This design was run with a modified .lib file in place of the original IHP SG13G2 PDK's. Gate delays, capacitances and power were changed (see the excerpt below), so these are not the results of the original IHP SG13G2. The PDK's .lef, .gds and wire RC files are unchanged.

`src/rtl/adc_capture_pkg.sv`:
```
// Shared definitions for the triggered dual-channel ADC capture block:
// default geometry, FSM state encoding and the active-low LED pattern per state.
package adc_capture_pkg;

  localparam int ADC_DATA_W = 10;
  localparam int ADC_DEPTH  = 32;
  localparam int ADC_ADDR_W = $clog2(ADC_DEPTH);

  typedef enum logic [1:0] {
    S_IDLE,
    S_WAIT,
    S_CAPTURE,
    S_DONE
  } state_t;

  localparam logic [3:0] LED_IDLE    = 4'b1110;
  localparam logic [3:0] LED_WAIT    = 4'b1101;
  localparam logic [3:0] LED_CAPTURE = 4'b1011;
  localparam logic [3:0] LED_DONE    = 4'b0111;

  function automatic logic [3:0] led_code(input state_t s);
    case (s)
      S_IDLE:    return LED_IDLE;
      S_WAIT:    return LED_WAIT;
      S_CAPTURE: return LED_CAPTURE;
      default:   return LED_DONE;
    endcase
  endfunction

endpackage

```
`src/rtl/adc_capture_if.sv`:
```
// Signal bundle between the capture block (slave) and the ADC module plus
// host/debug logic (master): ADC bus, trigger controls, readback and status.
interface adc_capture_if #(
  parameter int DATA_W = adc_capture_pkg::ADC_DATA_W,
  parameter int ADDR_W = adc_capture_pkg::ADC_ADDR_W
);
  logic              adc_clk1;
  logic              adc_clk2;
  logic [DATA_W-1:0] adc_d1;
  logic [DATA_W-1:0] adc_d2;
  logic              arm;
  logic              force_trig;
  logic              trig_rise;
  logic [DATA_W-1:0] trig_level;
  logic [ADDR_W-1:0] rd_addr;
  logic [DATA_W-1:0] rd_data1;
  logic [DATA_W-1:0] rd_data2;
  logic              busy;
  logic              done;
  logic [3:0]        LED;

  modport slave (
    input  adc_d1, adc_d2, arm, force_trig, trig_rise, trig_level, rd_addr,
    output adc_clk1, adc_clk2, rd_data1, rd_data2, busy, done, LED
  );

  modport master (
    output adc_d1, adc_d2, arm, force_trig, trig_rise, trig_level, rd_addr,
    input  adc_clk1, adc_clk2, rd_data1, rd_data2, busy, done, LED
  );
endinterface

```
`src/rtl/adc_capture_ram.sv`:
```
// Simple dual-port sample buffer: synchronous write, registered read-first read.
module adc_capture_ram #(
  parameter int WIDTH  = 20,
  parameter int DEPTH  = 32,
  parameter int ADDR_W = 5
) (
  input  logic              clk,
  input  logic              rst,
  input  logic              we,
  input  logic [ADDR_W-1:0] waddr,
  input  logic [WIDTH-1:0]  wdata,
  input  logic [ADDR_W-1:0] raddr,
  output logic [WIDTH-1:0]  rdata
);

  logic [WIDTH-1:0] mem [DEPTH];

  // NOTE: the array has no reset so it maps onto block RAM; only the read register is cleared.
  always_ff @(posedge clk) begin
    if (we) mem[waddr] <= wdata;
  end

  // Reading the pre-edge array contents gives read-first behaviour on a collision.
  always_ff @(posedge clk) begin
    if (rst) rdata <= '0;
    else     rdata <= mem[raddr];
  end

endmodule

```
`src/rtl/adc_capture.sv`:
```
// Triggered dual-channel ADC capture: input pipe, level-crossing trigger on ch1,
// capture FSM with write-address counter, and a registered buffer readback port.
module adc_capture
  import adc_capture_pkg::*;
#(
  parameter int DATA_W = ADC_DATA_W,
  parameter int DEPTH  = ADC_DEPTH,
  parameter int ADDR_W = ADC_ADDR_W
) (
  input  logic           clk,
  input  logic           rst,
  adc_capture_if.slave   bus
);

  logic [DATA_W-1:0]   d1_q, d2_q, prev_q;
  state_t              state, state_next;
  logic [ADDR_W-1:0]   wr_addr, wr_addr_next;
  logic                crossing, trig, wr_en;
  logic [2*DATA_W-1:0] rd_word;

  assign bus.adc_clk1 = clk;
  assign bus.adc_clk2 = clk;

  // NOTE: sequential state uses non-blocking assignments so every register samples pre-edge values.
  always_ff @(posedge clk) begin
    if (rst) begin
      d1_q   <= '0;
      d2_q   <= '0;
      prev_q <= '0;
    end else begin
      d1_q   <= bus.adc_d1;
      d2_q   <= bus.adc_d2;
      prev_q <= d1_q;
    end
  end

  always_comb begin
    if (bus.trig_rise) crossing = (prev_q < bus.trig_level) && (d1_q >= bus.trig_level);
    else               crossing = (prev_q > bus.trig_level) && (d1_q <= bus.trig_level);
  end

  assign trig = crossing | bus.force_trig;

  always_ff @(posedge clk) begin
    if (rst) begin
      state   <= S_IDLE;
      wr_addr <= '0;
    end else begin
      state   <= state_next;
      wr_addr <= wr_addr_next;
    end
  end

  // NOTE: every output of this block is given a default first so no path can infer a latch.
  always_comb begin
    state_next   = state;
    wr_addr_next = wr_addr;
    wr_en        = 1'b0;
    unique case (state)
      S_IDLE: if (bus.arm) state_next = S_WAIT;
      // wr_addr is always 0 here (reset or wrapped), so the trigger sample lands in buf[0].
      S_WAIT: if (trig) begin
        wr_en        = 1'b1;
        wr_addr_next = wr_addr + 1'b1;
        state_next   = S_CAPTURE;
      end
      S_CAPTURE: begin
        wr_en        = 1'b1;
        wr_addr_next = wr_addr + 1'b1;
        if (wr_addr == ADDR_W'(DEPTH - 1)) state_next = S_DONE;
      end
      S_DONE: if (bus.arm) state_next = S_WAIT;
      default: state_next = S_IDLE;
    endcase
  end

  adc_capture_ram #(
    .WIDTH  (2 * DATA_W),
    .DEPTH  (DEPTH),
    .ADDR_W (ADDR_W)
  ) u_ram (
    .clk   (clk),
    .rst   (rst),
    .we    (wr_en & ~rst),
    .waddr (wr_addr),
    .wdata ({d1_q, d2_q}),
    .raddr (bus.rd_addr),
    .rdata (rd_word)
  );

  assign bus.rd_data1 = rd_word[2*DATA_W-1:DATA_W];
  assign bus.rd_data2 = rd_word[DATA_W-1:0];
  assign bus.busy     = (state == S_WAIT) || (state == S_CAPTURE);
  assign bus.done     = (state == S_DONE);
  assign bus.LED      = led_code(state);

endmodule
```
`src/flat_wrapper.sv`:
```
// flat-port wrapper written by rule: the top's interface ports become plain ports
module adc_capture_flat import adc_capture_pkg::*;
#(
  parameter int DATA_W = ADC_DATA_W,
  parameter int DEPTH  = ADC_DEPTH,
  parameter int ADDR_W = ADC_ADDR_W
)
  (clk, rst, bus_adc_d1, bus_adc_d2, bus_arm, bus_force_trig, bus_trig_rise, bus_trig_level, bus_rd_addr, bus_adc_clk1, bus_adc_clk2, bus_rd_data1, bus_rd_data2, bus_busy, bus_done, bus_LED);
  adc_capture_if #(.DATA_W(DATA_W), .ADDR_W(ADDR_W)) bus_i ();
  input  logic clk;
  input  logic rst;
  input wire logic [$bits(bus_i.adc_d1)-1:0] bus_adc_d1;
  input wire logic [$bits(bus_i.adc_d2)-1:0] bus_adc_d2;
  input wire logic [$bits(bus_i.arm)-1:0] bus_arm;
  input wire logic [$bits(bus_i.force_trig)-1:0] bus_force_trig;
  input wire logic [$bits(bus_i.trig_rise)-1:0] bus_trig_rise;
  input wire logic [$bits(bus_i.trig_level)-1:0] bus_trig_level;
  input wire logic [$bits(bus_i.rd_addr)-1:0] bus_rd_addr;
  output wire logic [$bits(bus_i.adc_clk1)-1:0] bus_adc_clk1;
  output wire logic [$bits(bus_i.adc_clk2)-1:0] bus_adc_clk2;
  output wire logic [$bits(bus_i.rd_data1)-1:0] bus_rd_data1;
  output wire logic [$bits(bus_i.rd_data2)-1:0] bus_rd_data2;
  output wire logic [$bits(bus_i.busy)-1:0] bus_busy;
  output wire logic [$bits(bus_i.done)-1:0] bus_done;
  output wire logic [$bits(bus_i.LED)-1:0] bus_LED;
  assign bus_i.adc_d1 = bus_adc_d1;
  assign bus_i.adc_d2 = bus_adc_d2;
  assign bus_i.arm = bus_arm;
  assign bus_i.force_trig = bus_force_trig;
  assign bus_i.trig_rise = bus_trig_rise;
  assign bus_i.trig_level = bus_trig_level;
  assign bus_i.rd_addr = bus_rd_addr;
  assign bus_adc_clk1 = bus_i.adc_clk1;
  assign bus_adc_clk2 = bus_i.adc_clk2;
  assign bus_rd_data1 = bus_i.rd_data1;
  assign bus_rd_data2 = bus_i.rd_data2;
  assign bus_busy = bus_i.busy;
  assign bus_done = bus_i.done;
  assign bus_LED = bus_i.LED;
  adc_capture #(.DATA_W(DATA_W), .DEPTH(DEPTH), .ADDR_W(ADDR_W)) u_core (.clk(clk), .rst(rst), .bus(bus_i));
endmodule
```
`config.mk`:
```
export PLATFORM = ihp-sg13g2
export DESIGN_NAME = adc_capture_flat
export DESIGN_NICKNAME = d
export VERILOG_FILES = /design/src/rtl/adc_capture_pkg.sv /design/src/rtl/adc_capture_if.sv /design/src/rtl/adc_capture_ram.sv /design/src/rtl/adc_capture.sv /design/src/flat_wrapper.sv
export SDC_FILE = /design/constraint.sdc
export NUM_CORES = 1
export LEC_CHECK = 0
export ABC_CLOCK_PERIOD_IN_PS = 3900
export BUFFER_PORTS_ARGS = -buffer_cell sg13g2_buf_4
export CAP_MARGIN = 20
export CORE_MARGIN = 30
export CORE_UTILIZATION = 60
export CTS_BUF_LIST = sg13g2_buf_4
export DETAILED_ROUTE_END_ITERATION = 8
export LIB_FILES = /design/modified/sg13g2_stdcell_typ_1p20V_25C.lib
export PLACE_DENSITY = 0.86
export SYNTH_ARGS = -nofsm -noshare
export SYNTH_HDL_FRONTEND = slang
export SYNTH_SLANG_ARGS = --single-unit
```
`constraint.sdc`:
```
create_clock -name clk -period 3.9 [get_ports clk]
set_input_delay 0 -clock clk [delete_from_list [all_inputs] [get_ports clk]]
set_output_delay 0 -clock clk [all_outputs]
set_load 0.02 [all_outputs]
```
`ihp-sg13g2_excerpts/config.mk`:
```
# From ihp-sg13g2/config.mk (excerpt)
# A value set with ?= is a default, which the design's own settings replace.
export DONT_USE_CELLS += \
sg13g2_lgcp_1 \
sg13g2_sighold \
sg13g2_slgcp_1 \
sg13g2_dfrbp_2
export CORE_MARGIN ?= 17.5
export PLACE_DENSITY ?= 0.65
export MIN_ROUTING_LAYER    ?= Metal2
export MAX_ROUTING_LAYER    ?= Metal5
```
`ihp-sg13g2_excerpts/tech.lef`:
```
# From ihp-sg13g2/lef/sg13g2_tech.lef (excerpt)
LAYER Metal1
  TYPE ROUTING ;
  DIRECTION HORIZONTAL ;
  PITCH 0.42 ;
  WIDTH 0.16 ;
END Metal1
LAYER Metal2
  TYPE ROUTING ;
  DIRECTION VERTICAL ;
  PITCH 0.48 ;
  WIDTH 0.20 ;
END Metal2
LAYER Metal3
  TYPE ROUTING ;
  DIRECTION HORIZONTAL ;
  PITCH 0.42 ;
  WIDTH 0.20 ;
END Metal3
LAYER Metal4
  TYPE ROUTING ;
  DIRECTION VERTICAL ;
  PITCH 0.48 ;
  WIDTH 0.20 ;
END Metal4
LAYER Metal5
  TYPE ROUTING ;
  DIRECTION HORIZONTAL ;
  PITCH 0.42 ;
  WIDTH 0.20 ;
END Metal5
# From ihp-sg13g2/lef/sg13g2_stdcell.lef (excerpt)
SITE CoreSite
  CLASS CORE ;
  SIZE 0.48 BY 3.78 ;
END CoreSite
```
`ihp-sg13g2_excerpts/setRC.tcl`:
```
# From ihp-sg13g2/setRC.tcl (excerpt)
# Resistance in kohm and capacitance in pF, per um of wire. Final timing uses extracted values instead.
set_layer_rc -layer Metal2 -resistance 2.53519E-03 -capacitance 1.69121E-04
set_layer_rc -layer Metal3 -resistance 1.54329E-03 -capacitance 1.82832E-04
set_layer_rc -layer Metal4 -resistance 6.31424E-04 -capacitance 1.66454E-04
set_layer_rc -layer Metal5 -resistance 6.84051E-04 -capacitance 8.57431E-05
set_wire_rc -signal -resistance 2.07259E-03 -capacitance 1.73072E-04
set_wire_rc -clock -resistance 2.48603E-03 -capacitance 1.44812E-04
```
`ihp-sg13g2_excerpts/modified/cells.lib`:
```
/* modified .lib (not the original values) */
/* An excerpt, not the whole library; the values are the modified ones that the flow read. It holds,
   for a selection of cell families, the type with the most total area after synthesis of run 1. The
   tables are samples, cut to their first index points. Other cells, attributes and tables are
   omitted. */
/* /design/modified/sg13g2_stdcell_typ_1p20V_25C.lib (modified) */
library (sg13g2_stdcell_typ_1p20V_25C) {
  delay_model : table_lookup;
  capacitive_load_unit (1,pf);
  leakage_power_unit : "1pW";
  time_unit : "1ns";
  voltage_unit : "1V";
  nom_voltage : 1.2;
  power_lut_template (POWER_7x7ds1) {
    variable_1 : input_transition_time;
    variable_2 : total_output_net_capacitance;
  }
  lu_table_template (TIMING_DELAY_7x7ds1) {
    variable_1 : input_net_transition;
    variable_2 : total_output_net_capacitance;
  }
  power_lut_template (passive_POWER_7x1ds1) {
    variable_1 : input_transition_time;
  }
  cell (sg13g2_a21oi_1) {
    area : 9.072;
    cell_leakage_power : 234.678;
    pin (Y) {
      direction : "output";
      function : "!((A1*A2)+B1)";
      timing () {
        related_pin : "A1";
        timing_sense : negative_unate;
        timing_type : combinational;
        cell_rise (TIMING_DELAY_7x7ds1) {
          index_1 ("0.0186, 0.0966");
          index_2 ("0.001, 0.0234");
          values ( \
            "0.055354, 0.21087", \
            "0.0857244, 0.249171" \
          );
        }
      }
    }
    pin (A1) {
      direction : "input";
      capacitance : 0.00289336;
      rise_capacitance : 0.00286648;
      fall_capacitance : 0.00292024;
    }
    pin (A2) {
      direction : "input";
      capacitance : 0.00292751;
      rise_capacitance : 0.00297199;
      fall_capacitance : 0.00288303;
    }
    pin (B1) {
      direction : "input";
      capacitance : 0.00276316;
      rise_capacitance : 0.00283085;
      fall_capacitance : 0.00269548;
    }
  }
  cell (sg13g2_and2_1) {
    area : 9.072;
    cell_leakage_power : 338.521;
    pin (X) {
      direction : "output";
      function : "(A*B)";
      timing () {
        related_pin : "A";
        timing_sense : positive_unate;
        timing_type : combinational;
        cell_rise (TIMING_DELAY_7x7ds1) {
          index_1 ("0.0186, 0.0966");
          index_2 ("0.001, 0.0234, 0.039");
          values ( \
            "0.0762421, 0.155344, 0.205603", \
            "0.11326, 0.193482, 0.243653" \
          );
        }
      }
    }
    pin (A) {
      direction : "input";
      capacitance : 0.00277139;
      rise_capacitance : 0.00277336;
      fall_capacitance : 0.00276941;
    }
    pin (B) {
      direction : "input";
      capacitance : 0.00276437;
      rise_capacitance : 0.00282256;
      fall_capacitance : 0.00270619;
    }
  }
  cell (sg13g2_buf_8) {
    area : 23.5872;
    cell_leakage_power : 935.132;
    pin (X) {
      direction : "output";
      function : "A";
      timing () {
        related_pin : "A";
        timing_sense : positive_unate;
        timing_type : combinational;
        cell_rise (TIMING_DELAY_7x7ds1) {
          index_1 ("0.0186, 0.0966");
          index_2 ("0.001, 0.1872, 0.312");
          values ( \
            "0.0625748, 0.144156, 0.193287", \
            "0.10492, 0.187818, 0.236783" \
          );
        }
      }
      internal_power () {
        related_pin : "A";
        rise_power (POWER_7x7ds1) {
          index_1 ("0.0186, 0.0966");
          index_2 ("0.001, 0.1872, 0.312");
          values ( \
            "0.0424419, 0.0472959, 0.0475415", \
            "0.0416058, 0.0449647, 0.046126" \
          );
        }
      }
    }
    pin (A) {
      direction : "input";
      capacitance : 0.0123347;
      rise_capacitance : 0.0125407;
      fall_capacitance : 0.0121287;
    }
  }
  cell (sg13g2_dfrbpq_1) {
    area : 48.9888;
    cell_leakage_power : 883.193;
    pin (Q) {
      direction : "output";
      function : "IQ";
      timing () {
        related_pin : "CLK";
        timing_sense : non_unate;
        timing_type : rising_edge;
        cell_rise (TIMING_DELAY_7x7ds1) {
          index_1 ("0.0186, 0.0966, 0.174");
          index_2 ("0.001, 0.0234");
          values ( \
            "0.243847, 0.345627", \
            "0.302457, 0.405135", \
            "0.342501, 0.44499" \
          );
        }
      }
    }
    pin (CLK) {
      direction : "input";
      capacitance : 0.00357289;
      rise_capacitance : 0.00383046;
      fall_capacitance : 0.00327238;
      internal_power () {
        rise_power (passive_POWER_7x1ds1) {
          index_1 ("0.0186, 0.0966, 0.174");
          values ( \
            "0.0157969, 0.0152445, 0.0152823" \
          );
        }
      }
    }
    pin (D) {
      direction : "input";
      capacitance : 0.00183131;
      rise_capacitance : 0.00181829;
      fall_capacitance : 0.00184434;
    }
    pin (RESET_B) {
      direction : "input";
      capacitance : 0.00656179;
      rise_capacitance : 0.0065746;
      fall_capacitance : 0.00655111;
    }
    ff (IQ,IQN) {
      clear : "RESET_B'";
      clocked_on : "CLK";
      next_state : "D";
    }
  }
  cell (sg13g2_inv_1) {
    area : 5.4432;
    cell_leakage_power : 110.886;
    pin (Y) {
      direction : "output";
      function : "!(A)";
      timing () {
        related_pin : "A";
        timing_sense : negative_unate;
        timing_type : combinational;
        cell_rise (TIMING_DELAY_7x7ds1) {
          index_1 ("0.0186, 0.0966, 0.174");
          index_2 ("0.001, 0.0234, 0.039");
          values ( \
            "0.0220042, 0.0908397, 0.137107", \
            "0.0426217, 0.136296, 0.184406", \
            "0.0529215, 0.172302, 0.226024" \
          );
        }
      }
    }
    pin (A) {
      direction : "input";
      capacitance : 0.00278143;
      rise_capacitance : 0.00283162;
      fall_capacitance : 0.00273124;
    }
  }
  cell (sg13g2_mux2_1) {
    area : 18.144;
    cell_leakage_power : 445.874;
    pin (X) {
      direction : "output";
      function : "(!S*A0)+(S*A1)";
      timing () {
        related_pin : "A0";
        timing_sense : positive_unate;
        timing_type : combinational;
        cell_rise (TIMING_DELAY_7x7ds1) {
          index_1 ("0.0186, 0.0966, 0.174");
          index_2 ("0.001, 0.0234");
          values ( \
            "0.0948702, 0.179673", \
            "0.137516, 0.222718", \
            "0.166536, 0.252811" \
          );
        }
      }
      internal_power () {
        related_pin : "S";
        rise_power (POWER_7x7ds1) {
          index_1 ("0.0186, 0.0966");
          index_2 ("0.001, 0.0234");
          values ( \
            "0.0122536, 0.0127674", \
            "0.0121303, 0.0126181" \
          );
        }
      }
    }
    pin (A0) {
      direction : "input";
      capacitance : 0.00375374;
      rise_capacitance : 0.00381106;
      fall_capacitance : 0.00369641;
    }
    pin (A1) {
      direction : "input";
      capacitance : 0.00389422;
      rise_capacitance : 0.00395132;
      fall_capacitance : 0.00383713;
    }
    pin (S) {
      direction : "input";
      capacitance : 0.00681792;
      rise_capacitance : 0.0068804;
      fall_capacitance : 0.00675544;
    }
  }
  cell (sg13g2_nand2b_1) {
    area : 9.072;
    cell_leakage_power : 299.68;
    pin (Y) {
      direction : "output";
      function : "!(!A_N*B)";
      timing () {
        related_pin : "A_N";
        timing_sense : positive_unate;
        timing_type : combinational;
        cell_rise (TIMING_DELAY_7x7ds1) {
          index_1 ("0.0186, 0.0966, 0.174");
          index_2 ("0.001, 0.0234");
          values ( \
            "0.0817811, 0.184574", \
            "0.134143, 0.237831", \
            "0.167166, 0.271803" \
          );
        }
      }
    }
    pin (A_N) {
      direction : "input";
      capacitance : 0.00325116;
      rise_capacitance : 0.00329454;
      fall_capacitance : 0.00320778;
    }
    pin (B) {
      direction : "input";
      capacitance : 0.00438679;
      rise_capacitance : 0.00455838;
      fall_capacitance : 0.00421521;
    }
  }
  cell (sg13g2_nor2b_1) {
    area : 9.072;
    cell_leakage_power : 233.162;
    pin (Y) {
      direction : "output";
      function : "!(A+!B_N)";
      timing () {
        related_pin : "A";
        timing_sense : negative_unate;
        timing_type : combinational;
        cell_rise (TIMING_DELAY_7x7ds1) {
          index_1 ("0.0186, 0.0966");
          index_2 ("0.001, 0.0234, 0.039");
          values ( \
            "0.0452122, 0.215153, 0.330568", \
            "0.0745652, 0.260301, 0.375863" \
          );
        }
      }
    }
    pin (A) {
      direction : "input";
      capacitance : 0.00277731;
      rise_capacitance : 0.00284751;
      fall_capacitance : 0.0027071;
    }
    pin (B_N) {
      direction : "input";
      capacitance : 0.00215263;
      rise_capacitance : 0.00218132;
      fall_capacitance : 0.00212395;
    }
  }
  cell (sg13g2_o21ai_1) {
    area : 9.072;
    cell_leakage_power : 234.284;
    pin (Y) {
      direction : "output";
      function : "!((A1+A2)*B1)";
      timing () {
        related_pin : "A1";
        timing_sense : negative_unate;
        timing_type : combinational;
        cell_rise (TIMING_DELAY_7x7ds1) {
          index_1 ("0.0186, 0.0966");
          index_2 ("0.001, 0.0234, 0.039");
          values ( \
            "0.0721888, 0.241517, 0.357463", \
            "0.102976, 0.276515, 0.392766" \
          );
        }
      }
    }
    pin (A1) {
      direction : "input";
      capacitance : 0.00343898;
      rise_capacitance : 0.00353346;
      fall_capacitance : 0.0033445;
    }
    pin (A2) {
      direction : "input";
      capacitance : 0.00340741;
      rise_capacitance : 0.00359809;
      fall_capacitance : 0.00321673;
    }
    pin (B1) {
      direction : "input";
      capacitance : 0.00327382;
      rise_capacitance : 0.00336561;
      fall_capacitance : 0.00318203;
    }
  }
  cell (sg13g2_or3_1) {
    area : 12.7008;
    cell_leakage_power : 270.669;
    pin (X) {
      direction : "output";
      function : "(A+B+C)";
      timing () {
        related_pin : "A";
        timing_sense : positive_unate;
        timing_type : combinational;
        cell_rise (TIMING_DELAY_7x7ds1) {
          index_1 ("0.0186, 0.0966");
          index_2 ("0.001, 0.0234, 0.039");
          values ( \
            "0.0890878, 0.182432, 0.242752", \
            "0.14551, 0.239398, 0.299663" \
          );
        }
      }
    }
    pin (A) {
      direction : "input";
      capacitance : 0.00345033;
      rise_capacitance : 0.0034644;
      fall_capacitance : 0.00343627;
    }
    pin (B) {
      direction : "input";
      capacitance : 0.00336175;
      rise_capacitance : 0.00341063;
      fall_capacitance : 0.00331287;
    }
    pin (C) {
      direction : "input";
      capacitance : 0.0031961;
      rise_capacitance : 0.00332419;
      fall_capacitance : 0.00306802;
    }
  }
  cell (sg13g2_tiehi) {
    area : 7.2576;
    cell_leakage_power : 150.391;
    pin (L_HI) {
      direction : "output";
      function : "1";
    }
  }
  cell (sg13g2_xnor2_1) {
    area : 14.5152;
    cell_leakage_power : 268.778;
    pin (Y) {
      direction : "output";
      function : "!(A^B)";
      timing () {
        related_pin : "A";
        timing_sense : non_unate;
        timing_type : combinational;
        cell_rise (TIMING_DELAY_7x7ds1) {
          index_1 ("0.0186, 0.0966");
          index_2 ("0.001, 0.0234, 0.039");
          values ( \
            "0.069083, 0.236747, 0.350961", \
            "0.104061, 0.2776, 0.392276" \
          );
        }
      }
    }
    pin (A) {
      direction : "input";
      capacitance : 0.0075332;
      rise_capacitance : 0.00757767;
      fall_capacitance : 0.00748872;
    }
    pin (B) {
      direction : "input";
      capacitance : 0.00681834;
      rise_capacitance : 0.00684688;
      fall_capacitance : 0.00678979;
    }
  }
}
```
(results with the modified .lib)
Word-level counts from Yosys, hierarchy flattened
Memory sizes are Yosys's and may differ from the RTL's. A register that Yosys moved wholly into a read port is not among the register bits.
Index checks and enable logic that the tools add are counted.
{ "op_classes": {"addsub": 1, "magnitude_cmp": 4, "n_eq_ne": 7, "n_mux": 12, "bitwise_logic": 3, "reduce_logical": 8} }
{ "op_table": {"columns": ["cell", "n"], "rows": [
  ["4-bit one-hot mux with 3 select lines", 1],
  ["10-bit >= comparator", 1],
  ["10-bit greater-than comparator", 1],
  ["10-bit less-or-equal comparator", 1],
  ["10-bit < comparator", 1],
  ["5-bit one-hot mux with 2 select lines", 1],
  ["2-bit two-way mux", 3],
  ["2-bit by 1-bit inequality test with 1-bit output, second input constant", 3],
  ["2-bit one-hot mux with 3 select lines", 1],
  ["5-bit by 1-bit adder with 5-bit output, second input constant", 1],
  ["5-bit equality test, second input constant", 1],
  ["5-bit two-way mux", 1],
  ["2-bit equality test, second input constant", 2],
  ["1-bit two-way mux", 4],
  ["3-bit AND reduction", 1],
  ["2-bit by 1-bit equality test with 1-bit output, second input constant", 1],
  ["1-bit logical AND", 2],
  ["2-bit zero test", 1],
  ["1-bit one-hot mux with 2 select lines", 1],
  ["2-bit AND reduction", 1],
  ["2-bit nonzero test", 1],
  ["2-bit OR reduction", 1],
  ["1-bit bitwise AND", 1],
  ["1-bit logical OR", 1],
  ["2 further kinds", 2]
]} }
{ "totals": {"ff_bits": 37, "ramBits": 640, "input_bits": 40, "word_cells": 41, "n_memories": 1} }
{ "memory_table": {"columns": ["memory", "depth", "width", "rd", "rd_clocked_by_memory_dff", "write_ports", "line", "text"], "rows": [
  ["u_core.u_ram.mem", 32, 20, 1, 1, 1, "adc_capture_ram.sv:16", "logic [WIDTH-1:0] mem [DEPTH];"]
]} }

Logic depth before layout (Yosys ltp)
Gate-level depths: netlist of run 1.
{ "depth": {"ltp_word": 9, "depth_mapped": 13} }

Cells and area by module
Synthesis of run 1 repeated with hierarchy kept, for this count alone.
{ "unflattened": {"hier_cells": 2223, "hier_area_um2": 59645.0} }
{ "modules_own_cells": {"columns": ["mod", "instances", "cells_per_inst", "area_per_inst_um2"], "rows": [
  ["adc_capture_ram", 1, 2015, 56157.8],
  ["adc_capture", 1, 208, 3487.2]
]} }

Cells and area after synthesis of run 1, for the excerpt's cell types
{ "synth_cells_by_type": {"columns": ["lib_cell", "n", "area_um2"], "rows": [
  ["dfrbpq_1", 697, 34145.2],
  ["mux2_1", 645, 11702.9],
  ["buf_8", 51, 1202.9],
  ["nand2b_1", 50, 453.6],
  ["nor2b_1", 43, 390.1],
  ["a21oi_1", 33, 299.4],
  ["or3_1", 14, 177.8],
  ["o21ai_1", 15, 136.1],
  ["xnor2_1", 8, 116.1],
  ["inv_1", 13, 70.8],
  ["and2_1", 3, 27.2],
  ["tiehi", 1, 7.3],
  ["types not in the excerpt (21)", 530, 11281.9],
  ["total", 2103, 60011.3]
]} }

(results with the modified .lib)
==> metrics.md, run 1 <==
| Metric | Value |
|---|---|
| Die extent in x | between 300 and 400 um |
| Tap cell count | 0 |
| Number of buffers between clock root and the deepest sink | 3 |
| Effective utilization at floorplan | 0.606 |
| Clock buffer count from CTS | 115 |
| Layout filler cell count | 4082 |
| Setup total negative slack | 0 ns |
| Clock-pin slew of the registers on the worst-case setup and hold paths | 0.07 ns |
| Buffers on Ports | 67 |
| Fmax | 0.269 GHz |
| Hold Path Class | input port to register |
| Number of H-tree levels | 4 |
| Final Max Tran Viols | 0 |
| Worst clock skew | 0.0215 ns |
| Clock tree root driver cell | buf_4 |
| Proportion of power drawn by the clock network | 0.177 |
| Die Ht | 376 um |
| TritonCTS clock tree | done |
| Net load switching power | between 0.002 and 0.003 W |
| Synthesis warning total | 1 |
| Wire length of the first global-routing pass | 161 mm |
| Fraction of power consumed by sequential logic | 0.750 |
| Syn Inst Count | 2103 |
| Register area | roughly 34000 um2 |
| First drt pass iteration count | 5 |
| Maximum VDD drop | approximately 0.0065 V |
| Proportion of power drawn by combinational gates | 0.073 |
| Run status | finished with violations |
| Tcrit/Tclk final | 0.954 |
| Core area | 99100 um2 |
| Type of destination of the critical path | register |
| Switching share of power | 0.141 |
| Maximum fanout count along the critical path | 8 |
| Area of the multi-input gates | 22200 um2 |
| Final-stage net count | 3122 |
| Violations in the final reports | max-fanout violations |
| Pin count of the biggest net entering global routing | 17 |
| Detailed-route vias per instance | 6.14 |
| Time the worst path needs with I/O delays and setup | 3.72 ns |
| Leakage | 5510 nW |
| Via count of the first global-routing pass | around 21000 |
| Fraction of Metal2 tracks used by global routing | 0.249 |
| Average size of a mapped cell | roughly 29 um2 |
| Post-route DRC | 0 |
| Power density relative to cell area | 290 nW/um2 |
| Type of the worst setup path | register to register |
| Metal3 usage in global routing | 0.147 |
| Die Footprint | approximately 140000 um2 |
| Count of maximum capacitance violations | 0 |
| Internal power | 0.0170 W |
| Count of inserted antenna diode cells | 0 |
| DRT Wirelength | 108 mm |
| Placed wire-length estimate after detailed placement | between 80 and 90 mm |
| Number of nets with antenna violations after detailed routing | 0 |
| Critical Path Start Type | register |
| P&R area growth vs syn | 13.4% |
| Place WS | 0.122 ns |
| Metal4 usage | 0.00268 |
| Register area share after synthesis | 0.569 |
| Aggregate global routing overflow | 0 |
| Worst rel slew slack | 0.712 |
| Netlist cell types | 33 |
| Number of antenna violations at the first check in global routing | 1 |
| Cell area after synthesis | 60000 um2 |
| Boundary pin count | 68 |
| Dominant synthesized flop cell | dfrbpq_1 |
| Worst-margin pin slew | a little over 0.7 ns |
| Via total after detailed routing | 19405 |
| FP Rows | a little over 80 |
| Top Usage Layer GRT | Metal2 |
| Post-synthesis register bit count | 697 |
| DRT iter0 DRCs | 1088 |
| Final setup violation count | 0 |
| Insertion delay to the later sink of the worst-skew pair | 0.68 ns |
| Crit path DAT | 4.20 ns |
| RSZ-0062 raised after global routing | false |
| Final weighted congestion in routability-driven placement | just under 0.5 |
| Worst Slack Setup Final | 0.178 ns |
| WL/cell | around 34 um |
| Max-fanout violation count | 1 |
| Proportion of layout cells with a drive suffix above 1 | 0.0978 |
| Crit path required time | 4.38 ns |
| GR Util All Layers | 0.0972 |
| Final-report hold violation count | 0 |
[area by class of cell]
type / instances / share of cell area
flip-flops and latches: 697 / 0.502
multi-input cells: 1136 / 0.326
tie cells: 697 / 0.0743
repair buffers: 420 / 0.0631
clock buffers: 132 / 0.0282
clock inverters: 64 / 0.00563
inverters: 13 / 0.00104
[cell families after synthesis]
logic type                after synthesis  synth area share
other                                   1          0.000121
xor gates and xnor gates               10           0.00242
and+or+nand+nor                       227            0.0379
buffers and inverters                 269            0.0615
AOI/OAI and AO/OA                      58           0.00961
muxes                                 841             0.319
DFF                                   697             0.569
[power by group through the flow]
stage | logic [W] | clock network, W | registers (W)
2_1_floorplan | 0.00117 | 0.0000220 | 0.0150
3_3_place_gp | 0.00134 | 0.0000365 | 0.0151
3_5_place_dp | 0.00137 | 0.0000365 | 0.0151
4_1_cts | 0.00141 | 0.00350 | 0.0148
5_1_grt | 0.00151 | 0.00377 | 0.0148
6_report | 0.00143 | 0.00350 | 0.0148
[critical path, stage by stage, from the launching register on]
cell and delay (ns):
dfrbpq_1 0.44, nand2b_1 0.22, nand3_1 0.24, nor4_2 0.28
nand4_1 0.26, a221oi_1 0.29, a221oi_1 0.21, buf_1 0.21
buf_1 0.24, nor3_2 0.52, buf_4 0.37, mux2_1 0.24
[per-stage QoR]
stage                      util  total power [W]  hold WS (ns)  instances  area [um2]
after floorplan               -           0.0162         0.109       2799       65100
after global placement    0.655           0.0164        0.0855       2906       64900
after detailed placement  0.655           0.0165        0.0855       2906       64900
after CTS                 0.686           0.0197       0.00924       3148       67900
after global routing      0.687           0.0201        0.0144       3159       68000
final                     0.687           0.0197        0.0762       3159       68000
[path summary, 6_finish.rpt]
check,startpoint,to,slack (ns),depth (start not counted)
worst max-delay path,u_core.d1_q[7]$_SDFF_PP0_,u_core.u_ram.mem[30][1]$_DFFE_PP_,0.18,11
worst min-delay path,bus_rd_addr[3],u_core.u_ram.rdata[10]$_SDFF_PP0_,0.08,4
worst max register to register,u_core.d1_q[7]$_SDFF_PP0_,u_core.u_ram.mem[30][1]$_DFFE_PP_,0.18,11
worst min register to register,u_core.u_ram.mem[31][11]$_DFFE_PP_,u_core.u_ram.mem[31][11]$_DFFE_PP_,0.50,1
[state kept, by name, indices dropped and copies added (netlist names)]
signal	count
u_core.u_ram.mem	640
u_core.u_ram.rdata	20
u_core.d1_q	10
u_core.d2_q	10
u_core.prev_q	10
u_core.wr_addr	5
u_core.state	2
[cell usage in the layout (no fill, tap or decap), types with 12 or more instances in the layout]
master and count:
dfrbpq_1 697, tiehi 697, or3_1 12, nor2_1 20, inv_2 16, buf_2 48
nand2b_1 50, nand3_1 18, buf_4 205, o21ai_1 15, nor3_2 16, buf_8 12
dlygate4sd3_1 48, buf_1 239, mux4_1 196, mux2_1 645, nand2_1 28, inv_1 60
a21oi_1 33, nor2b_1 43
[routing by layer]
layer	vias up	wire length, um
Metal3	418	45300
Metal1	9764	-
Metal4	2	2960
Metal5	-	14
Metal2	9221	60100
[synth_stat cells (18+ instances only)]
cell type    n  area (um2)
dfrbpq_1   697       34100
nor2b_1     43         390
mux2_1     645       11700
nand2b_1    50         454
buf_16      20         907
a21oi_1     33         299
nor2_1      20         145
buf_8       51        1200
buf_2       24         218
mux4_1     196        7470
buf_1      144        1050
nand3_1     18         163
nand2_1     28         203
[repair_timing]
action | 4_1_cts | 5_1_grt
hold buffers | 48 | 0
hold endpoints to repair | 32 | 0
endpoints found under the setup margin | 0 | 43
resized for setup | 0 | 3
setup buffers | 0 | 11
Note: power is estimated with default switching activity, not from simulation.
==> run 2: changes to the inputs <==
Settings changed: CORE_UTILIZATION 60 to 29, PLACE_DENSITY 0.86 to 0.5, SETUP_SLACK_MARGIN from default to 0.4.
(results with the modified .lib)
==> run 2 against run 1 <==
  * The run still ends with max-fanout violations unresolved
  * Global-route usage shrank 3.8 points
  * Non-clock buffer count grew 35
  * Combinational power is essentially flat
  * Core utilization shrank 35 points
  * Cell area grew 0.95%
==> metrics.md, run 2 (same netlist as run 1, synthesis figures left out) <==
| Metric | Value |
|---|---|
| Run status | finished with violations |
| Violations in the final reports | max-fanout violations |
| Number of cells on the critical path | 12 (+1) |
| Slowest stage cell on the critical path | dfrbpq_1 |
| Wire length of the first global-routing pass | 176 mm (+9.3%) |
| Depth of the worst register-to-register path | 12 (+1) |
| Sum of internal, switching and leakage power | 0.0199 W (+0.77%) |
| Number of antenna violations at the first check in global routing | 2 (+1) |
| Setup total negative slack | 0 ns (unchanged) |
| RSZ-0062 raised after global routing | false |
| Leakage | 22500 nW (+310%) |
| Crit path required time | 4.41 ns (+0.03 ns) |
| Insertion delay to the later sink of the worst-skew pair | 0.72 ns (+0.04 ns) |
| Post-route DRC | 0 (unchanged) |
| Delay of the slowest critical-path stage | 0.35 ns (-0.17 ns) |
| Clock-pin slew of the registers on the worst-case setup and hold paths | 0.06 ns (about the same) |
| Worst rel slew slack | 0.675 (-0.0373) |
| Registers with the most flip-flops | u_core.u_ram.mem x640, u_core.u_ram.rdata x20 |
| Tcrit/Tclk final | 0.841 (-0.114) |
| Final weighted congestion in routability-driven placement | 0.486 (+0.23%) |
| Timing startpoint of the critical path | u_core.prev_q[7]$_SDFF_PP0_ |
| Crit path DAT | 3.79 ns (-0.41 ns) |
| Via total after detailed routing | 18533 (-4.5%) |
| Hold Path Class | input port to register |
| Final cell area excluding filler cells | 68700 um2 (+0.95%) |
| P&R area growth vs syn | 14.5% |
| Final-stage net count | 3164 (+1.3%) |
| Max-fanout violation count | 1 (unchanged) |
| GR Util All Layers | 0.0590 (-0.0382) |
| WL/cell | 38.2 um (+11%) |
| Switching share of power | 0.145 (+0.00482) |
| TritonCTS clock tree | done |
| Pin count of the biggest net entering global routing | 17 (unchanged) |
| Proportion of power drawn by combinational gates | 0.073 (about the same) |
| Worst setup path end | u_core.u_ram.mem[15][16]$_DFFE_PP_ |
| Core area | 206000 um2 (+110%) |
| Type of the worst setup path | register to register |
| DRT iter0 DRCs | 666 (-39%) |
| Maximum fanout count along the critical path | 8 (unchanged) |
| Number of nets with antenna violations after detailed routing | 0 (unchanged) |
| Worst clock skew | 0.0359 ns (+0.0144 ns) |
| Placement Cell Area | 65200 um2 (+0.44%) |
| Worst-margin pin slew | 0.816 ns (+0.0935 ns) |
| Buffers on Ports | 67 (unchanged) |
| Fmax | 0.305 GHz (+14%) |
| Fraction of power consumed by sequential logic | 0.744 (-0.006) |
| Register with the highest flop count | u_core.u_ram.mem |
| Commonest cells after routing, fill and taps aside | tiehi (697), dfrbpq_1 (694), mux2_1 (645), buf_4 (234), buf_1 (222) |
| Proportion of layout cells with a drive suffix above 1 | 0.118 (+0.0205) |
| Max FFs per register | 640 (unchanged) |
| Die Ht | 515 um (+37%) |
| Final-report hold violation count | 0 (unchanged) |
| FP Rows | 120 (+45%) |
| Detailed-route vias per instance | 5.80 (-5.5%) |
| First drt pass iteration count | 5 (unchanged) |
| Hold path startpoint | rst |
| Internal power | 0.0170 W (+0.10%) |
| Boundary pin count | 68 (unchanged) |
| Critical path's top delay family | simple AND/OR/NAND/NOR gates |
| Final setup violation count | 0 (unchanged) |
| Net load switching power | 0.00289 W (+4.2%) |
| Critical Path Start Type | register |
| Proportion of power drawn by the clock network | 0.183 (+0.006) |
| Tap cell count | 0 (unchanged) |
| Number of buffer and inverter instances along the worst setup path | 4 (+1) |
| Power density relative to cell area | 290 nW/um2 (-0.18%) |
| DRT Wirelength | 122 mm (+13%) |
| Endpoint of the lowest-slack register-to-register path | u_core.u_ram.mem[15][16]$_DFFE_PP_ |
| Die extent in x | 515 um (+37%) |
| Number of H-tree levels | 4 (unchanged) |
| Effective utilization at floorplan | 0.291 (-0.315) |
| Most common cell after layout, fill and taps aside | tiehi |
| Number of buffers between clock root and the deepest sink | 3 (unchanged) |
| Critical path, cell by cell | xnor2_1 > nand2_2 > nor4_2 > nand3_1 > nor2b_1 > a221oi_1 > buf_8 > buf_4 > buf_2 > or3_1 > buf_1 > mux2_1 |
| Count of maximum capacitance violations | 0 (unchanged) |
| Via count of the first global-routing pass | 20884 (+0.91%) |
| Hold WS | 0.173 ns (+0.0971 ns) |
| Count of inserted antenna diode cells | 0 (unchanged) |
| Clock tree root driver cell | buf_4 |
| Die Footprint | 265000 um2 (+87%) |
| Aggregate global routing overflow | 0 (unchanged) |
| Time the worst path needs with I/O delays and setup | 3.28 ns (-0.443 ns) |
| Type of destination of the critical path | register |
| Crit Reg-Reg Startpoint | u_core.prev_q[7]$_SDFF_PP0_ |
| Placed wire-length estimate after detailed placement | 91.9 mm (+14%) |
| Final Max Tran Viols | 0 (unchanged) |
| Maximum VDD drop | 0.00238 V (-63%) |
| Flop-to-flop setup slack | 0.62 ns (+0.44 ns) |
| Clock buffer count from CTS | 122 (+6.1%) |
## run 2: changes by cell type in the layout (fill, tap and decap cells not counted), moves of 3 or more
cell,change
buf_1,-17
dfrbpq_2,+3
dfrbpq_1,-3
buf_8,+4
buf_2,+15
inv_1,-12
inv_2,+9
buf_4,+29
inv_4,+4
dlygate4sd3_1,+3
## run 2: worst min path at each step
stage | end | slack [ns] | cells past startpoint
final | u_core.wr_addr[2]$_SDFFE_PP0P_ | 0.17 | 5
after global routing | u_core.wr_addr[2]$_SDFFE_PP0P_ | 0.09 | 5
after CTS | u_core.wr_addr[2]$_SDFFE_PP0P_ | 0.07 | 5
after detailed placement | bus_adc_clk1 | 0.09 | 1
after global placement | bus_adc_clk1 | 0.09 | 1
after floorplan | bus_adc_clk1 | 0.11 | 1
## run 2: area by class of cell
class,count,area [um2]
Clock buffer,131,1900
Clock inverter,65,426
Fill cell,12833,138000
Inverter,13,70.8
Multi-Input combinational cell,1136,22200
Sequential cell,697,34200
Tie cell,697,5060
Timing Repair Buffer,455,4890
## run 2: metrics by stage
step,util,worst slack (ns),std cells
floorplan,-,1.24,2799
CTS,0.332,0.407,3177
global placement,0.316,0.186,2923
finish,0.333,0.621,3194
detailed placement,0.316,0.165,2923
global route,0.333,0.384,3194
## run 2: layer usage
metal | wire length [um] | track usage | up-vias
Metal5 | 7 | 0 | -
Metal4 | 1280 | 0.000389 | 2
Metal3 | 56000 | 0.0998 | 137
Metal2 | 64800 | 0.139 | 8558
Metal1 | - | - | 9836
## run 2: what timing repair did
| item | 4_1_cts | 5_1_grt |
|---|---|---|
| pin swaps | 3 | 12 |
| endpoints found under the setup margin | 167 | 510 |
| gates resized for setup | 13 | 37 |
| hold endpoints to repair | 39 | 0 |
| hold buffers | 51 | 0 |
| setup buffers | 9 | 17 |
## run 2: worst reg2reg max path, stage delays in order, from the launching register on
cell and delay (ns):
dfrbpq_1 0.35, xnor2_1 0.29, nand2_2 0.18, nor4_2 0.30, nand3_1 0.21, nor2b_1 0.17, a221oi_1 0.33, buf_8 0.20
buf_4 0.15, buf_2 0.15, or3_1 0.18, buf_1 0.31, mux2_1 0.28
## run 2: power groups by stage
| stage | clock network (W) | logic, W | registers, W |
|---|---|---|---|
| after floorplan | 0.0000220 | 0.00117 | 0.0150 |
| after global placement | 0.0000365 | 0.00139 | 0.0151 |
| after detailed placement | 0.0000365 | 0.00140 | 0.0151 |
| after CTS | 0.00367 | 0.00145 | 0.0148 |
| after global routing | 0.00397 | 0.00155 | 0.0148 |
| final | 0.00364 | 0.00145 | 0.0148 |
==> run 3: changes to the inputs <==
Settings changed: ABC_CLOCK_PERIOD_IN_PS 3900 to 3400.
Clock period 3.9 ns to 3.4 ns, I/O delays scaled along.
(results with the modified .lib)
==> run 3 against run 2 <==
  * The run still ends with max-fanout violations unresolved
  * Critical path type unchanged
  * Die area unchanged
  * Critical path depth is 1 higher
  * Critical endpoint is now u_core.u_ram.mem[18][7]$_DFFE_PP_
  * Non-clock buffer count up 50
  * Largest power group unchanged
==> metrics.md, run 3 (same netlist as run 1, synthesis figures left out) <==
| Metric | Value |
|---|---|
| Run status | finished with violations |
| Violations in the final reports | max-fanout violations |
| Number of standard cells in the layout, taps in and fillers out | 3245 (+1.6%) |
| Power density relative to cell area | 323 nW/um2 (+11%) |
| Buffers on Ports | 67 (unchanged) |
| Switching share of power | 0.145 (-0.000277) |
| Die extent in x | 515 um (unchanged) |
| Worst clock skew | 0.0410 ns (+0.00506 ns) |
| Number of stages on the worst hold path | 5 (unchanged) |
| Slowest stage cell on the critical path | dfrbpq_2 |
| Hold Path Class | input port to register |
| Number of antenna violations at the first check in global routing | 2 (unchanged) |
| Critical path's top delay family | simple AND/OR/NAND/NOR gates |
| Time the worst path needs with I/O delays and setup | 3.02 ns (-0.264 ns) |
| Clock buffer count from CTS | 123 (+0.82%) |
| Number of buffer and inverter instances along the worst setup path | 5 (+1) |
| Proportion of power drawn by the clock network | 0.182 (about the same) |
| Core area | 206000 um2 (unchanged) |
| Clock tree root driver cell | buf_4 |
| FP Rows | 120 (unchanged) |
| Count of inserted antenna diode cells | 0 (unchanged) |
| Final Max Tran Viols | 0 (unchanged) |
| Proportion of layout cells with a drive suffix above 1 | 0.139 (+0.0203) |
| Count of maximum capacitance violations | 0 (unchanged) |
| Number of nets with antenna violations after detailed routing | 0 (unchanged) |
| Tcrit/Tclk final | 0.887 (+0.0461) |
| Fmax | 0.332 GHz (+8.7%) |
| Depth of the worst register-to-register path | 13 (+1) |
| RSZ-0062 raised after global routing | true |
| Type of the worst setup path | register to register |
| Final weighted congestion in routability-driven placement | 0.486 (about the same) |
| Clock-pin slew of the registers on the worst-case setup and hold paths | 0.06 ns (about the same) |
| Aggregate global routing overflow | 0 (unchanged) |
| Via count of the first global-routing pass | 21024 (+0.67%) |
| Crit path DAT | 3.51 ns (-0.28 ns) |
| Number of placed cells counting well taps | 2924 (+0.034%) |
| P&R area growth vs syn | 17.9% |
| Sum of internal, switching and leakage power | 0.0228 W (+15%) |
| Number of buffers between clock root and the deepest sink | 3 (unchanged) |
| Number of cells on the critical path | 13 (+1) |
| Worst-margin pin slew | 0.750 ns (-0.0656 ns) |
| Crit path required time | 3.90 ns (-0.51 ns) |
| Number of H-tree levels | 4 (unchanged) |
| Placed wire-length estimate after detailed placement | 91.8 mm (about the same) |
| Type of destination of the critical path | register |
| Register with the highest flop count | u_core.u_ram.mem |
| Boundary pin count | 68 (unchanged) |
| Fraction of power consumed by sequential logic | 0.744 (about the same) |
| Setup total negative slack | 0 ns (unchanged) |
| DRT iter0 DRCs | 835 (+25%) |
| Final setup violation count | 0 (unchanged) |
| Post-route DRC | 0 (unchanged) |
| WL/cell | 37.9 um (-0.95%) |
| Maximum VDD drop | 0.00372 V (+57%) |
| Final cell area excluding filler cells | 70800 um2 (+3.0%) |
| Placement Cell Area | 65900 um2 (+1.1%) |
| TritonCTS clock tree | done |
| Max-fanout violation count | 1 (unchanged) |
| Pin count of the biggest net entering global routing | 17 (unchanged) |
| Critical path, cell by cell | xnor2_1 > nand3_1 > nor4_2 > nand4_1 > a221oi_1 > a221oi_1 > buf_4 > buf_4 > nor3_2 > buf_2 > buf_2 > buf_8 > mux2_1 |
| Most common cell after layout, fill and taps aside | tiehi |
| Final-stage net count | 3215 (+1.6%) |
| Insertion delay to the later sink of the worst-skew pair | 0.72 ns (about the same) |
| Critical Path Start Type | register |
| Wire length of the first global-routing pass | 177 mm (+0.43%) |
| Tap cell count | 0 (unchanged) |
| Maximum fanout count along the critical path | 8 (unchanged) |
| First drt pass iteration count | 5 (unchanged) |
| Net load switching power | 0.00332 W (+15%) |
| DRT Wirelength | 123 mm (+0.63%) |
| GR Util All Layers | 0.0593 (+0.000223) |
| Leakage | 22300 nW (-1.1%) |
| Die Footprint | 265000 um2 (unchanged) |
| Registers with the most flip-flops | u_core.u_ram.mem x640, u_core.u_ram.rdata x20 |
| Internal power | 0.0195 W (+15%) |
| Layout filler cell count | 12667 (-1.3%) |
| Via total after detailed routing | 18883 (+1.9%) |
| Die Ht | 515 um (unchanged) |
| Final-report hold violation count | 0 (unchanged) |
| Detailed-route vias per instance | 5.82 (+0.29%) |
| Effective utilization at floorplan | 0.291 (unchanged) |
| Commonest cells after routing, fill and taps aside | tiehi (697), dfrbpq_1 (690), mux2_1 (645), buf_4 (237), buf_1 (204) |
| Worst rel slew slack | 0.701 (+0.0262) |
| Proportion of power drawn by combinational gates | 0.075 (+0.002) |
| Delay of the slowest critical-path stage | 0.32 ns (-0.03 ns) |
| Max FFs per register | 640 (unchanged) |
==> run 3: metal layers <==
metal | routed length [um] | track usage | vias up | part of all wire
Metal1 | - | - | 9939 | -
Metal2 | 65200 | 0.140 | 8749 | 0.53
Metal3 | 56200 | 0.100 | 193 | 0.46
Metal4 | 1390 | 0.000342 | 2 | 0.011
Metal5 | 14 | 0 | - | 0.00011
==> run 3: worst paths after layout <==
kind                              from                           endpoint  slack [ns]
min                     bus_rd_addr[0]   u_core.u_ram.rdata[7]$_SDFF_PP0_        0.07
max reg2reg  u_core.d1_q[8]$_SDFF_PP0_  u_core.u_ram.mem[18][7]$_DFFE_PP_        0.38
max          u_core.d1_q[8]$_SDFF_PP0_  u_core.u_ram.mem[18][7]$_DFFE_PP_        0.38
min reg2reg  u_core.d1_q[0]$_SDFF_PP0_        u_core.prev_q[0]$_SDFF_PP0_        0.49
==> run 3: worst min-delay path, stage by stage <==
cell	delay, ns
buf_4	0.12
mux4_1	0.15
mux4_1	0.23
nand2_1	0.07
a21oi_1	0.12
==> run 3: what timing repair did <==
| item | CTS | global route |
|---|---|---|
| gates resized for setup | 39 | 82 |
| pin swaps | 27 | 26 |
| hold endpoints to repair | 36 | 0 |
| setup buffers | 24 | 53 |
| hold buffers | 49 | 0 |
| endpoints found under the setup margin | 600 | 618 |
==> run 3: area by class of cell <==
cell class | instances | area (um2) | share of cell area
clock buffer | 132 | 1920 | 0.0271
clock inverter | 65 | 414 | 0.00585
inverter | 13 | 70.8 | 0.00100
multi-input combinational | 1136 | 22200 | 0.314
sequential | 697 | 34200 | 0.483
tie | 697 | 5060 | 0.0715
timing repair buffer | 505 | 6960 | 0.0983
==> run 3: stage by stage <==
stage	worst slack, ns	utilization	hold slack, ns
detailed placement	-0.00708	0.320	0.0855
floorplan	0.739	-	0.109
finish	0.385	0.343	0.0683
global placement	0.0726	0.320	0.0855
global route	0.200	0.343	0.0463
CTS	0.389	0.337	0.0326
==> run 3: power groups by stage <==
stage          logic (W)  registers, W  clock network, W
2_1_floorplan    0.00135        0.0172         0.0000252
3_3_place_gp     0.00162        0.0173         0.0000419
3_5_place_dp     0.00163        0.0173         0.0000419
4_1_cts          0.00168        0.0170           0.00420
5_1_grt          0.00182        0.0170           0.00453
6_report         0.00170        0.0170           0.00415
